==> config.mk <==
export PLATFORM = ihp-sg13g2
export DESIGN_NAME = iq_pulse_capture_flat
export DESIGN_NICKNAME = d
export VERILOG_FILES = /design/src/rtl/iq_pulse_capture_if.sv /design/src/rtl/iq_pulse_capture.sv /design/src/flat_wrapper.sv
export SDC_FILE = /design/constraint.sdc
export NUM_CORES = 2
export LEC_CHECK = 0
export ABC_AREA = 1
export BUFFER_PORTS_ARGS = -buffer_cell sg13g2_buf_2
export CAP_MARGIN = 15
export CORE_ASPECT_RATIO = 1.25
export CORE_UTILIZATION = 45
export DETAILED_ROUTE_END_ITERATION = 6
export PLACE_DENSITY = 0.61
export SLEW_MARGIN = 25
export SYNTH_ARGS = -nofsm -noshare
export SYNTH_HDL_FRONTEND = slang
export SYNTH_SLANG_ARGS = --single-unit
==> constraint.sdc <==
create_clock -name CLK -period 4.1 [get_ports CLK]
set_input_delay 0 -clock CLK [delete_from_list [all_inputs] [get_ports CLK]]
set_output_delay 0 -clock CLK [all_outputs]
set_load 0.005 [all_outputs]
==> src/rtl/iq_pulse_capture_if.sv <==
// Bundle of the sample-capture handshake signals.
//   START, PULSE_LEN           : window arm pulse and sample count
//   IDATA, QDATA, VALID        : DDC sample stream (no backpressure)
//   DATA_OUT, ADDR_OUT,
//   OUT_VALID, OUT_READY       : packed {Q,I} output stream with sample index
//   BUSY, RECEIVE_OVER,
//   OVERFLOW                   : window status
// master drives the stimulus side, slave is the capture block.
interface iq_pulse_capture_if #(
    parameter int LEN_W = 16
);
    logic             START;
    logic [LEN_W-1:0] PULSE_LEN;
    logic [15:0]      IDATA;
    logic [15:0]      QDATA;
    logic             VALID;
    logic [31:0]      DATA_OUT;
    logic [LEN_W-1:0] ADDR_OUT;
    logic             OUT_VALID;
    logic             OUT_READY;
    logic             BUSY;
    logic             RECEIVE_OVER;
    logic             OVERFLOW;

    modport master (
        output START, PULSE_LEN, IDATA, QDATA, VALID, OUT_READY,
        input  DATA_OUT, ADDR_OUT, OUT_VALID, BUSY, RECEIVE_OVER, OVERFLOW
    );

    modport slave (
        input  START, PULSE_LEN, IDATA, QDATA, VALID, OUT_READY,
        output DATA_OUT, ADDR_OUT, OUT_VALID, BUSY, RECEIVE_OVER, OVERFLOW
    );
endinterface

==> src/rtl/iq_pulse_capture.sv <==
// Captures PULSE_LEN DDC samples per armed window, packs them as {Q,I},
// buffers them in a DEPTH-entry FIFO and drains them through a registered
// valid/ready port with a running sample address.
//   CLK, RESET : clock, synchronous active-high reset
//   bus        : slave view of iq_pulse_capture_if (see interface header)
//
// state     | meaning
// ----------+-----------------------------------------------------------
// S_IDLE    | waiting for START
// S_CAPTURE | counting VALID strobes until len samples have arrived
// S_DRAIN   | capture finished, emptying FIFO and output register
// S_DONE    | one cycle; raises RECEIVE_OVER, drops BUSY
module iq_pulse_capture #(
    parameter int DEPTH = 64,
    parameter int AW    = 6,
    parameter int LEN_W = 16
) (
    input  logic            CLK,
    input  logic            RESET,
    iq_pulse_capture_if.slave bus
);

    typedef enum logic [1:0] {
        S_IDLE    = 2'd0,
        S_CAPTURE = 2'd1,
        S_DRAIN   = 2'd2,
        S_DONE    = 2'd3
    } state_t;

    localparam logic [AW:0] OCC_FULL = (AW+1)'(DEPTH);

    state_t           state;
    state_t           state_nxt;

    logic [LEN_W-1:0] len_q;
    logic [LEN_W-1:0] cap_cnt;
    logic [31:0]      mem [DEPTH];
    logic [AW-1:0]    wr_ptr;
    logic [AW-1:0]    rd_ptr;
    logic [AW:0]      occ;

    logic [31:0]      data_out;
    logic [LEN_W-1:0] addr_out;
    logic             out_valid;
    logic             busy;
    logic             receive_over;
    logic             overflow;

    logic             fifo_full;
    logic             fifo_empty;
    logic             wr_en;
    logic             rd_en;
    logic             drop;
    logic             out_xfer;

    logic             arm;
    logic             cap_en;
    logic             done;

    assign fifo_full  = (occ == OCC_FULL);
    assign fifo_empty = (occ == '0);

    // ---------------- FSM: state register ----------------
    always_ff @(posedge CLK) begin
        if (RESET) begin
            state <= S_IDLE;
        end else begin
            state <= state_nxt;
        end
    end

    // ---------------- FSM: next state ----------------
    always_comb begin
        state_nxt = state;
        case (state)
            S_IDLE: begin
                if (bus.START) begin
                    state_nxt = (bus.PULSE_LEN == '0) ? S_DONE : S_CAPTURE;
                end
            end
            S_CAPTURE: begin
                // cap_cnt < len_q here, so the increment cannot wrap
                if (bus.VALID && ((cap_cnt + LEN_W'(1)) == len_q)) begin
                    state_nxt = S_DRAIN;
                end
            end
            S_DRAIN: begin
                // a sample being accepted this cycle no longer counts as held
                if (fifo_empty && (!out_valid || bus.OUT_READY)) begin
                    state_nxt = S_DONE;
                end
            end
            S_DONE: begin
                state_nxt = S_IDLE;
            end
            default: begin
                state_nxt = S_IDLE;
            end
        endcase
    end

    // ---------------- FSM: outputs ----------------
    always_comb begin
        arm    = 1'b0;
        cap_en = 1'b0;
        done   = 1'b0;
        case (state)
            S_IDLE:    arm    = bus.START;
            S_CAPTURE: cap_en = bus.VALID;
            S_DONE:    done   = 1'b1;
            default: ;
        endcase
    end

    assign wr_en    = cap_en && !fifo_full;
    assign drop     = cap_en && fifo_full;
    assign out_xfer = out_valid && bus.OUT_READY;
    assign rd_en    = !fifo_empty && (!out_valid || bus.OUT_READY);

    // ---------------- window control ----------------
    always_ff @(posedge CLK) begin
        if (RESET) begin
            len_q        <= '0;
            cap_cnt      <= '0;
            busy         <= 1'b0;
            receive_over <= 1'b0;
            overflow     <= 1'b0;
        end else begin
            receive_over <= done;
            if (arm) begin
                len_q    <= bus.PULSE_LEN;
                cap_cnt  <= '0;
                busy     <= 1'b1;
                overflow <= 1'b0;
            end else begin
                if (cap_en) begin
                    cap_cnt <= cap_cnt + LEN_W'(1);
                end
                if (drop) begin
                    overflow <= 1'b1;
                end
                if (done) begin
                    busy <= 1'b0;
                end
            end
        end
    end

    // ---------------- FIFO ----------------
    always_ff @(posedge CLK) begin
        if (wr_en) begin
            mem[wr_ptr] <= {bus.QDATA, bus.IDATA};
        end
    end

    always_ff @(posedge CLK) begin
        if (RESET) begin
            wr_ptr <= '0;
            rd_ptr <= '0;
            occ    <= '0;
        end else begin
            if (wr_en) begin
                wr_ptr <= wr_ptr + AW'(1);
            end
            if (rd_en) begin
                rd_ptr <= rd_ptr + AW'(1);
            end
            case ({wr_en, rd_en})
                2'b10:   occ <= occ + (AW+1)'(1);
                2'b01:   occ <= occ - (AW+1)'(1);
                default: occ <= occ;
            endcase
        end
    end

    // ---------------- output register ----------------
    always_ff @(posedge CLK) begin
        if (RESET) begin
            data_out  <= '0;
            out_valid <= 1'b0;
            addr_out  <= '0;
        end else begin
            if (rd_en) begin
                data_out  <= mem[rd_ptr];
                out_valid <= 1'b1;
            end else if (out_xfer) begin
                out_valid <= 1'b0;
            end
            // output path is always empty in IDLE, so START never races a transfer
            if (arm) begin
                addr_out <= '0;
            end else if (out_xfer) begin
                addr_out <= addr_out + LEN_W'(1);
            end
        end
    end

    assign bus.DATA_OUT     = data_out;
    assign bus.ADDR_OUT     = addr_out;
    assign bus.OUT_VALID    = out_valid;
    assign bus.BUSY         = busy;
    assign bus.RECEIVE_OVER = receive_over;
    assign bus.OVERFLOW     = overflow;

endmodule

==> src/flat_wrapper.sv <==
// flat-port wrapper written by rule: the top's interface ports become plain ports
module iq_pulse_capture_flat 
#(
    parameter int DEPTH = 64,
    parameter int AW    = 6,
    parameter int LEN_W = 16
)
  (CLK, RESET, bus_START, bus_PULSE_LEN, bus_IDATA, bus_QDATA, bus_VALID, bus_OUT_READY, bus_DATA_OUT, bus_ADDR_OUT, bus_OUT_VALID, bus_BUSY, bus_RECEIVE_OVER, bus_OVERFLOW);
  iq_pulse_capture_if #(.LEN_W(LEN_W)) bus_i ();
  input  logic CLK;
  input  logic RESET;
  input wire logic [$bits(bus_i.START)-1:0] bus_START;
  input wire logic [$bits(bus_i.PULSE_LEN)-1:0] bus_PULSE_LEN;
  input wire logic [$bits(bus_i.IDATA)-1:0] bus_IDATA;
  input wire logic [$bits(bus_i.QDATA)-1:0] bus_QDATA;
  input wire logic [$bits(bus_i.VALID)-1:0] bus_VALID;
  input wire logic [$bits(bus_i.OUT_READY)-1:0] bus_OUT_READY;
  output wire logic [$bits(bus_i.DATA_OUT)-1:0] bus_DATA_OUT;
  output wire logic [$bits(bus_i.ADDR_OUT)-1:0] bus_ADDR_OUT;
  output wire logic [$bits(bus_i.OUT_VALID)-1:0] bus_OUT_VALID;
  output wire logic [$bits(bus_i.BUSY)-1:0] bus_BUSY;
  output wire logic [$bits(bus_i.RECEIVE_OVER)-1:0] bus_RECEIVE_OVER;
  output wire logic [$bits(bus_i.OVERFLOW)-1:0] bus_OVERFLOW;
  assign bus_i.START = bus_START;
  assign bus_i.PULSE_LEN = bus_PULSE_LEN;
  assign bus_i.IDATA = bus_IDATA;
  assign bus_i.QDATA = bus_QDATA;
  assign bus_i.VALID = bus_VALID;
  assign bus_i.OUT_READY = bus_OUT_READY;
  assign bus_DATA_OUT = bus_i.DATA_OUT;
  assign bus_ADDR_OUT = bus_i.ADDR_OUT;
  assign bus_OUT_VALID = bus_i.OUT_VALID;
  assign bus_BUSY = bus_i.BUSY;
  assign bus_RECEIVE_OVER = bus_i.RECEIVE_OVER;
  assign bus_OVERFLOW = bus_i.OVERFLOW;
  iq_pulse_capture #(.DEPTH(DEPTH), .AW(AW), .LEN_W(LEN_W)) u_core (.CLK(CLK), .RESET(RESET), .bus(bus_i));
endmodule
==> ihp-sg13g2_excerpts/config.mk <==
# Excerpt of ihp-sg13g2/config.mk
# The design's config.mk overrides what is set with ?=.
export DONT_USE_CELLS += \
sg13g2_lgcp_1 \
sg13g2_sighold \
sg13g2_slgcp_1 \
sg13g2_dfrbp_2
export CORE_MARGIN ?= 17.5
export PLACE_DENSITY ?= 0.65
export MIN_ROUTING_LAYER    ?= Metal2
export MAX_ROUTING_LAYER    ?= Metal5
==> ihp-sg13g2_excerpts/tech.lef <==
# Excerpt of ihp-sg13g2/lef/sg13g2_tech.lef
LAYER Metal2
  TYPE ROUTING ;
  DIRECTION VERTICAL ;
  PITCH 0.48 ;
  WIDTH 0.20 ;
END Metal2
LAYER Metal3
  TYPE ROUTING ;
  DIRECTION HORIZONTAL ;
  PITCH 0.42 ;
  WIDTH 0.20 ;
END Metal3
LAYER Metal4
  TYPE ROUTING ;
  DIRECTION VERTICAL ;
  PITCH 0.48 ;
  WIDTH 0.20 ;
END Metal4
LAYER Metal5
  TYPE ROUTING ;
  DIRECTION HORIZONTAL ;
  PITCH 0.42 ;
  WIDTH 0.20 ;
END Metal5
# Excerpt of ihp-sg13g2/lef/sg13g2_stdcell.lef
SITE CoreSite
  CLASS CORE ;
  SIZE 0.48 BY 3.78 ;
END CoreSite
==> ihp-sg13g2_excerpts/setRC.tcl <==
# Excerpt of ihp-sg13g2/setRC.tcl
# Resistance in kohm and capacitance in pF, per um of wire. Final timing uses extracted values instead.
set_layer_rc -layer Metal2 -resistance 2.53519E-03 -capacitance 1.69121E-04
set_layer_rc -layer Metal3 -resistance 1.54329E-03 -capacitance 1.82832E-04
set_layer_rc -layer Metal4 -resistance 6.31424E-04 -capacitance 1.66454E-04
set_layer_rc -layer Metal5 -resistance 6.84051E-04 -capacitance 8.57431E-05
set_wire_rc -signal -resistance 2.07259E-03 -capacitance 1.73072E-04
set_wire_rc -clock -resistance 2.48603E-03 -capacitance 1.44812E-04
==> ihp-sg13g2_excerpts/cells.lib <==
/* Parts of the Liberty data used for synthesis and timing (excerpt, values as in the source). It
   holds, for a selection of cell families, the type with the most total area after synthesis. It
   also covers part of the worst setup path after synthesis. Delay tables are given for some arcs of
   that path. Everything else is left out. */
/* ihp-sg13g2/lib/sg13g2_stdcell_typ_1p20V_25C.lib */
library (sg13g2_stdcell_typ_1p20V_25C) {
  delay_model : table_lookup;
  capacitive_load_unit (1,pf);
  leakage_power_unit : "1pW";
  time_unit : "1ns";
  voltage_unit : "1V";
  input_threshold_pct_fall : 50;
  input_threshold_pct_rise : 50;
  nom_temperature : 25;
  nom_voltage : 1.2;
  output_threshold_pct_fall : 50;
  output_threshold_pct_rise : 50;
  slew_lower_threshold_pct_fall : 20;
  slew_lower_threshold_pct_rise : 20;
  slew_upper_threshold_pct_fall : 80;
  slew_upper_threshold_pct_rise : 80;
  operating_conditions (sg13g2_stdcell_typ_1p20V_25C) {
    process : 1;
    temperature : 25;
    voltage : 1.2;
  }
  lu_table_template (TIMING_DELAY_7x7ds1) {
    variable_1 : input_net_transition;
    variable_2 : total_output_net_capacitance;
  }
  cell (sg13g2_buf_4) {
    area : 14.5152;
    pin (X) {
      direction : "output";
      function : "A";
      max_capacitance : 1.2;
      timing () {
        related_pin : "A";
        timing_sense : positive_unate;
        timing_type : combinational;
        cell_fall (TIMING_DELAY_7x7ds1) {
          index_1 ("0.0186, 0.0966, 0.174, 0.3294, 0.6408, 1.263, 2.5074");
          index_2 ("0.001, 0.0936, 0.156, 0.2592, 0.432, 0.72, 1.2");
          values ( \
            "0.0624446, 0.126646, 0.162059, 0.219971, 0.3164, 0.47678, 0.744084", \
            "0.0998451, 0.165055, 0.200625, 0.258456, 0.354944, 0.515315, 0.782426", \
            "0.124525, 0.191821, 0.227359, 0.285247, 0.381483, 0.541902, 0.809068", \
            "0.159644, 0.231784, 0.267445, 0.325087, 0.421314, 0.581694, 0.848629", \
            "0.206049, 0.287523, 0.324136, 0.381138, 0.476863, 0.636349, 0.903047", \
            "0.260422, 0.356317, 0.393672, 0.451581, 0.546171, 0.704788, 0.970741", \
            "0.316414, 0.433542, 0.476436, 0.536923, 0.632485, 0.792146, 1.05667" \
          );
        }
      }
    }
    pin (A) {
      direction : "input";
      capacitance : 0.00370215;
    }
  }
  cell (sg13g2_dfrbpq_1) {
    area : 48.9888;
    cell_leakage_power : 510.516;
    pin (Q) {
      direction : "output";
      function : "IQ";
      max_capacitance : 0.3;
    }
    pin (CLK) {
      direction : "input";
      capacitance : 0.00276968;
    }
    pin (D) {
      direction : "input";
      capacitance : 0.00141962;
    }
    pin (RESET_B) {
      direction : "input";
      capacitance : 0.00508666;
    }
    ff (IQ,IQN) {
      clear : "RESET_B'";
      clocked_on : "CLK";
      next_state : "D";
    }
  }
  cell (sg13g2_nand2_1) {
    area : 7.2576;
    cell_leakage_power : 81.2456;
    pin (Y) {
      direction : "output";
      function : "!(A*B)";
      max_capacitance : 0.3;
    }
    pin (A) {
      direction : "input";
      capacitance : 0.00288593;
    }
    pin (B) {
      direction : "input";
      capacitance : 0.00297812;
    }
  }
  cell (sg13g2_nand2_2) {
    area : 10.8864;
    pin (Y) {
      direction : "output";
      function : "!(A*B)";
      max_capacitance : 0.6;
      timing () {
        related_pin : "A";
        timing_sense : negative_unate;
        timing_type : combinational;
        cell_rise (TIMING_DELAY_7x7ds1) {
          index_1 ("0.0186, 0.0966, 0.174, 0.3294, 0.6408, 1.263, 2.5074");
          index_2 ("0.001, 0.0468, 0.078, 0.1296, 0.216, 0.36, 0.6");
          values ( \
            "0.0204448, 0.0866931, 0.130066, 0.201709, 0.321519, 0.521535, 0.854174", \
            "0.0389719, 0.129352, 0.17423, 0.246253, 0.366263, 0.566894, 0.898911", \
            "0.0479238, 0.162963, 0.213153, 0.287989, 0.408361, 0.608127, 0.94122", \
            "0.0586559, 0.215349, 0.278572, 0.365618, 0.493871, 0.696396, 1.0294", \
            "0.0700427, 0.290943, 0.376267, 0.490198, 0.644725, 0.866484, 1.20814", \
            "0.0791267, 0.387389, 0.510154, 0.665455, 0.870482, 1.14542, 1.53377", \
            "0.0791996, 0.503868, 0.678895, 0.90381, 1.19155, 1.56492, 2.05927" \
          );
        }
      }
    }
    pin (A) {
      direction : "input";
      capacitance : 0.00559162;
    }
    pin (B) {
      direction : "input";
      capacitance : 0.00571313;
    }
  }
  cell (sg13g2_nor2b_2) {
    area : 12.7008;
    pin (Y) {
      direction : "output";
      function : "!(A+!B_N)";
      max_capacitance : 0.6;
      timing () {
        related_pin : "B_N";
        timing_sense : positive_unate;
        timing_type : combinational;
        cell_rise (TIMING_DELAY_7x7ds1) {
          index_1 ("0.0186, 0.0966, 0.174, 0.3294, 0.6408, 1.263, 2.5074");
          index_2 ("0.001, 0.0468, 0.078, 0.1296, 0.216, 0.36, 0.6");
          values ( \
            "0.0785573, 0.213982, 0.30378, 0.452294, 0.700361, 1.11411, 1.80351", \
            "0.116584, 0.252127, 0.34221, 0.490906, 0.739416, 1.15316, 1.84362", \
            "0.14183, 0.278166, 0.368214, 0.51686, 0.765546, 1.17908, 1.86885", \
            "0.178896, 0.316831, 0.406917, 0.555457, 0.803968, 1.21797, 1.90772", \
            "0.230183, 0.372619, 0.462722, 0.611102, 0.859727, 1.27363, 1.96328", \
            "0.299348, 0.451771, 0.541562, 0.690273, 0.938432, 1.35275, 2.04218", \
            "0.39223, 0.563752, 0.653312, 0.801278, 1.05065, 1.46385, 2.15312" \
          );
        }
      }
    }
    pin (A) {
      direction : "input";
      capacitance : 0.00567165;
    }
    pin (B_N) {
      direction : "input";
      capacitance : 0.00268047;
    }
  }
  cell (sg13g2_o21ai_1) {
    area : 9.072;
    cell_leakage_power : 126.64;
    pin (Y) {
      direction : "output";
      function : "!((A1+A2)*B1)";
      max_capacitance : 0.3;
    }
    pin (A1) {
      direction : "input";
      capacitance : 0.00337155;
    }
    pin (A2) {
      direction : "input";
      capacitance : 0.0033406;
    }
    pin (B1) {
      direction : "input";
      capacitance : 0.00320963;
    }
  }
}
# ---- The excerpt's cells in the synthesized netlist
# lib_cell n area_um2
set synth_cells_by_type {}
lappend synth_cells_by_type {dfrbpq_1 2153 105472.9}
lappend synth_cells_by_type {o21ai_1 2245 20366.6}
lappend synth_cells_by_type {nand2_1 2441 17715.8}
lappend synth_cells_by_type {buf_4 52 754.8}
lappend synth_cells_by_type {nand2_2 20 217.7}
lappend synth_cells_by_type {nor2b_2 6 76.2}
lappend synth_cells_by_type {{other types (29)} 4292 38253.2}
lappend synth_cells_by_type {total 11209 182857.3}

# ---- Cell delays on the worst setup path before layout
# No wires, ideal clock.
dict set report synth_launch {
  kind {flip-flop to flip-flop}
  launch_clock_arrival_ns 0.0000
}
# lib_cell arc edges input_transition_ns load_pF cell_delay_ns
set synth_arcs {}
lappend synth_arcs {dfrbpq_1 CLK->Q rise->rise 0.0000 0.0173 0.1948}
lappend synth_arcs {buf_16 A->X rise->rise 0.0798 0.0176 0.0889}
lappend synth_arcs {nand3_1 A->Y rise->fall 0.0213 0.0036 0.0604}
lappend synth_arcs {buf_4 A->X fall->fall 0.0560 0.0140 0.0894}
lappend synth_arcs {nor3_2 C->Y fall->rise 0.0271 0.0090 0.0850}
lappend synth_arcs {nand4_1 A->Y rise->fall 0.0932 0.0036 0.1033}
lappend synth_arcs {buf_4 A->X fall->fall 0.0875 0.0111 0.1026}
lappend synth_arcs {nor3_2 C->Y fall->rise 0.0261 0.0144 0.1094}
lappend synth_arcs {nand3_1 A->Y rise->fall 0.1261 0.0036 0.0932}
lappend synth_arcs {buf_4 A->X fall->fall 0.0721 0.0139 0.0972}
lappend synth_arcs {nor3_2 C->Y fall->rise 0.0276 0.0110 0.0942}
lappend synth_arcs {nand3_1 A->Y rise->fall 0.1055 0.0084 0.1206}
lappend synth_arcs {nand2_2 B->Y fall->rise 0.1043 0.0087 0.0646}
lappend synth_arcs {nand2_2 A->Y rise->fall 0.0468 0.0055 0.0459}
lappend synth_arcs {nand2_2 A->Y fall->rise 0.0342 0.0031 0.0274}
lappend synth_arcs {nand3_1 B->Y rise->fall 0.0308 0.0055 0.0848}
lappend synth_arcs {nand2_2 A->Y fall->rise 0.0743 0.0116 0.0530}
lappend synth_arcs {nand2_2 A->Y rise->fall 0.0438 0.0055 0.0450}
lappend synth_arcs {nand2_2 A->Y fall->rise 0.0423 0.0027 0.0288}
lappend synth_arcs {nor2b_2 B_N->Y rise->rise 0.0222 0.0014 0.0815}
dict set report synth_path_end {
  arrival_ns 1.6700
  t_required_ns 3.9819
  slack_ns 2.3119
}

==> results by stage <==
Status:
- The flow ran to the end, and the final reports show no timing, DRC or antenna violations.

Clock network:
- The clock sink total is approximately 2.2k.
- The number of cells upsized or downsized after cts is 0.
- The post-CTS clock slew at the launch and capture registers of the worst setup and hold paths is 0.03 ns.
- The maximum level of the CTS H-tree is 6.
- TritonCTS built the clock tree.
- The later pin in the worst-skew pair is clocked with a latency of 0.46 ns.
- The setup fix buffers added after clock tree synthesis is 0.
- No sink is reached through more buffers than the 4 on the longest clock path.
- The root cell of the clock tree is buf_16.
- TritonCTS created roughly 340 clock buffers.
- For this design, the CTS-stage hold fixing added 63 buffers.

STA:
- The minimum clock period after layout is 2.929 ns.
- The pin slew with the least headroom to its limit is 0.8903 ns.
- The tightest slew margin relative to the limit is 64.49%.
- Setup repair after global routing left no endpoint under its margin.
- The final count of pins violating max slew is 0.
- Derived from the worst setup path, the maximum achievable clock frequency is 341.4 MHz.
- The number of hold violations in the final report is 0.
- The clock skew is approximately 0.022 ns.
- The part of the cycle the worst path needs is 71.45%.
- The number of max-fanout violations in the final report came to 0.
- Setup violations remaining at the end of the flow were counted as 0.
- The setup TNS after final layout is 0 ns.

Die:
- The floorplan step set the die width to 605.2 um.
- The height of the die is 747.7 um.
- The core region is 404900 um2.
- Once the floorplan was initialized, standard cells occupied 45.16% of the core.
- The number of tap cells inserted is 0.
- For this design the top-level I/O count stands at between 100 and 150.
- The floorplan step defined a die boundary enclosing 452500 um2.
- In this run the core area contains 188 standard-cell rows.

Global routing:
- For this run the aggregate overflow at the end of global routing stands at 0.
- The number of antenna violations at the first check in global routing is 12.
- Across every metal layer, demand over resource in global routing totals 13.04%.
- The maximum number of pins on one net before global-route repair is 9.
- The number of global-route vias before repair was 86.44k.
- The wire length of the first global-routing pass is 686000 um.

Hold path:
- The instance count along the most critical hold path is 4.
- The worst min-delay path category is primary input to register.

Worst setup path:
- The critical path startpoint category is a register.
- The critical path starts at u_core.rd_ptr[1].
- The worst setup path is of the register to register kind.
- The type of destination of the critical path is a register.
- The delay of the slowest critical-path stage is 0.58 ns.
- The setup slack of the most critical reg-to-reg path is approximately 1.2 ns.
- The endpoint identified for the worst register-to-register timing path is u_core.bus.DATA_OUT[0].
- The most repeated library cell on the critical path is nand3_1.
- The launching point of the worst reg2reg path is u_core.rd_ptr[1].
- The biggest fanout along the worst timing path is 8.
- The cell depth of the worst flop-to-flop path is 15.
- Following the worst setup path forward leads to its endpoint at u_core.bus.DATA_OUT[0].
- The signal on the critical path passes through inv_1 -> nor2_1 -> buf_4 -> buf_8 -> buf_8 -> buf_2 -> buf_1 -> buf_1 -> a21oi_1 -> nand3_1 -> nand3_1 -> nand3_1 -> and2_1 -> a22oi_1 -> a21oi_1.
- Data on the critical path is required at its endpoint by 4.42 ns.
- Data arrives at the worst endpoint at 3.25 ns.
- The slowest stage of the critical path belongs to the cell nor2_1.

Layout:
- The most common library cell in the layout ignoring fill and taps is nand2_1.
- Cells with a size suffix above 1 make up 4.545% of the layout.
- In the final layout, flip-flops and latches occupy 105500 um2.
- From synthesis to final layout, the design area changed by 20.79%.
- In the layout the commonest cells are nand2_1, o21ai_1, dfrbpq_1, tiehi, buf_1.
- The filler cells instantiated in the layout total 22.34k.
- The finished layout holds 14.39k standard cells, fillers aside.
- The final design instance area without fill is 220900 um2.
- Summing all multi-input logic gate instances after layout gives 67190 um2.
- The final-stage net count is 14.39k.

Power:
- The leakage power is 12670 nW.
- The post-layout total power is 58.70 mW.
- The power per cell area is 265.7 nW/um2.
- The sequential fraction of design power is 50.5%.
- Cell internal power was estimated by the tool at 45.83 mW.
- VDD sags by at most 19.01 mV.
- Combinational logic burns 14.0% of the power.
- In this run the power spent charging and discharging nets is 12.85 mW.
- The switching part of the total power is 21.90%.
- The portion of total power attributed to the clock network is 35.5%.

Synth:
- The area share of the largest cell type after synthesis is between 50% and 60%.
- The netlist uses 35 different library cells.
- Of all cell types, the one taking the most synthesized area is dfrbpq_1.
- The synthesized area per cell is 16.31 um2.
- After synthesis, flip-flops and latches occupy 57.68% of the total area.
- By area the synthesized netlist is led by dfrbpq_1, o21ai_1, nand2_1, nand3_1, nand2b_1.
- The cell count after synthesis is roughly 11k.
- The Yosys warning count is 1.
- The synthesized design contains about 2.2k register bits.
- The mapped netlist covers 182900 um2.

Route:
- The detailed router finished its first iteration with roughly 6.7k violations.
- The count of nets left with antenna violations once routing finished came out at 0.
- The final layout contains routed wiring with a total length of 475300 um.
- For this run, design rule violations remaining after detail routing come to 0.
- The detailed-routing iteration count for the pre-antenna-repair pass is 6.
- The detail-routed via count per cell is 6.199.
- The via count is 89.21k.
- The detail-routed net length per standard cell is 33.03 um.

Run:
- The max-cap check violation count is 0.

Place:
- In this run the cell area measured after placement is 202000 um2.
- Routability-driven placement finished with a final weighted congestion of 0.4984.
- The count of buffers from port buffering is 104.
- The wire-length estimate of the detail-placed layout is 362200 um.
- The number of placed instances, taps included is 13.93k.
## worst min path at each step
stage	slack [ns]	end	startpoint
floorplan	0.14	u_core.cap_cnt[0]	bus_VALID
finish	0.13	u_core.mem[9][28]	bus_QDATA[12]
detailed placement	0.16	u_core.bus.OUT_VALID	RESET
global route	0.04	u_core.cap_cnt[0]	bus_VALID
global placement	0.17	u_core.bus.OUT_VALID	RESET
CTS	0.002	u_core.len_q[7]	bus_PULSE_LEN[7]
## critical path, delay by kind of cell, from the launching register on
kind / cells / cell delay (ns)
AOI/OAI and AO/OA: 3 / 0.26
buffers and inverters: 7 / 1.30
DFF: 1 / 0.20
and+or+nand+nor: 5 / 1.01
## layout make-up
type / instances / share of cell area, %
diodes: 2 / 0.004929
repair buffers: 1780 / 6.353
inverters: 117 / 0.3015
tie cells: 2153 / 7.074
clock inverters: 1 / 0.002464
clock buffers: 394 / 8.091
multi-input cells: 7791 / 30.42
flip-flops and latches: 2153 / 47.75
## logic make-up after synthesis
logic type	after synthesis	synth area share [%]
and+or+nand+nor	4765	21.16
AOI/OAI and AO/OA	2995	15.30
DFF	2153	57.68
buffers and inverters	1264	5.575
xor gates and xnor gates	17	0.1349
muxes	14	0.1389
other	1	0.003969
## stage by stage
| step | utilization, % | hold WS, ns | setup slack, ns |
|---|---|---|---|
| after floorplan | - | 0.1352 | 2.312 |
| after global placement | 49.88 | 0.1673 | 1.125 |
| after detailed placement | 49.88 | 0.1629 | 1.133 |
| after CTS | 54.55 | 0.002104 | 1.133 |
| after global routing | 54.55 | 0.03959 | 0.9142 |
| final | 54.55 | 0.1316 | 1.171 |
## power by group through the flow
| stage | Combinational, mW | Sequential [mW] | Clock (mW) |
|---|---|---|---|
| 3_5_place_dp | 8.05 | 29.9 | 0 |
| 2_1_floorplan | 5.18 | 29.7 | 0 |
| 3_3_place_gp | 8.02 | 29.9 | 0 |
| 5_1_grt | 9.15 | 29.7 | 21.6 |
| 4_1_cts | 8.14 | 29.6 | 20.8 |
| 6_report | 8.21 | 29.6 | 20.9 |
## registers in the layout (all words and copies together) (netlist names)
signal and count:
u_core.cap_cnt 16, u_core.state 2, u_core.bus.BUSY 1, u_core.mem 2048, u_core.bus.ADDR_OUT 16, u_core.rd_ptr 6, u_core.bus.OVERFLOW 1, u_core.bus.DATA_OUT 32
u_core.occ 7, u_core.bus.RECEIVE_OVER 1, u_core.bus.OUT_VALID 1, u_core.wr_ptr 6, u_core.len_q 16
## Yosys cell counts
master	count
mux2_1	14
buf_4	52
nor2b_2	6
a21oi_1	439
o21ai_1	2245
tiehi	1
nand2b_1	889
or2_1	3
nor3_1	57
nand2_1	2441
inv_2	10
a21oi_2	2
buf_2	249
xor2_1	3
a22oi_1	234
nor2b_1	11
a21o_1	13
nor3_2	5
buf_1	827
nor2_1	125
xnor2_1	14
nand2_2	20
inv_4	2
nor4_1	4
and3_1	2
nor2_2	4
buf_8	16
nand3b_1	1
nand3_1	1155
nand4_1	4
inv_1	105
dfrbpq_1	2153
and2_1	38
buf_16	3
a221oi_1	62
## per-layer routing
| layer | wire (um) | global-route usage, % | vias to the layer above |
|---|---|---|---|
| Metal1 | - | - | 43680 |
| Metal2 | 241900 | 32.46 | 42280 |
| Metal3 | 203600 | 20.24 | 3189 |
| Metal4 | 28780 | 0.5680 | 71 |
| Metal5 | 1083 | 0.05848 | - |
Power figures use the tool's default switching activity.
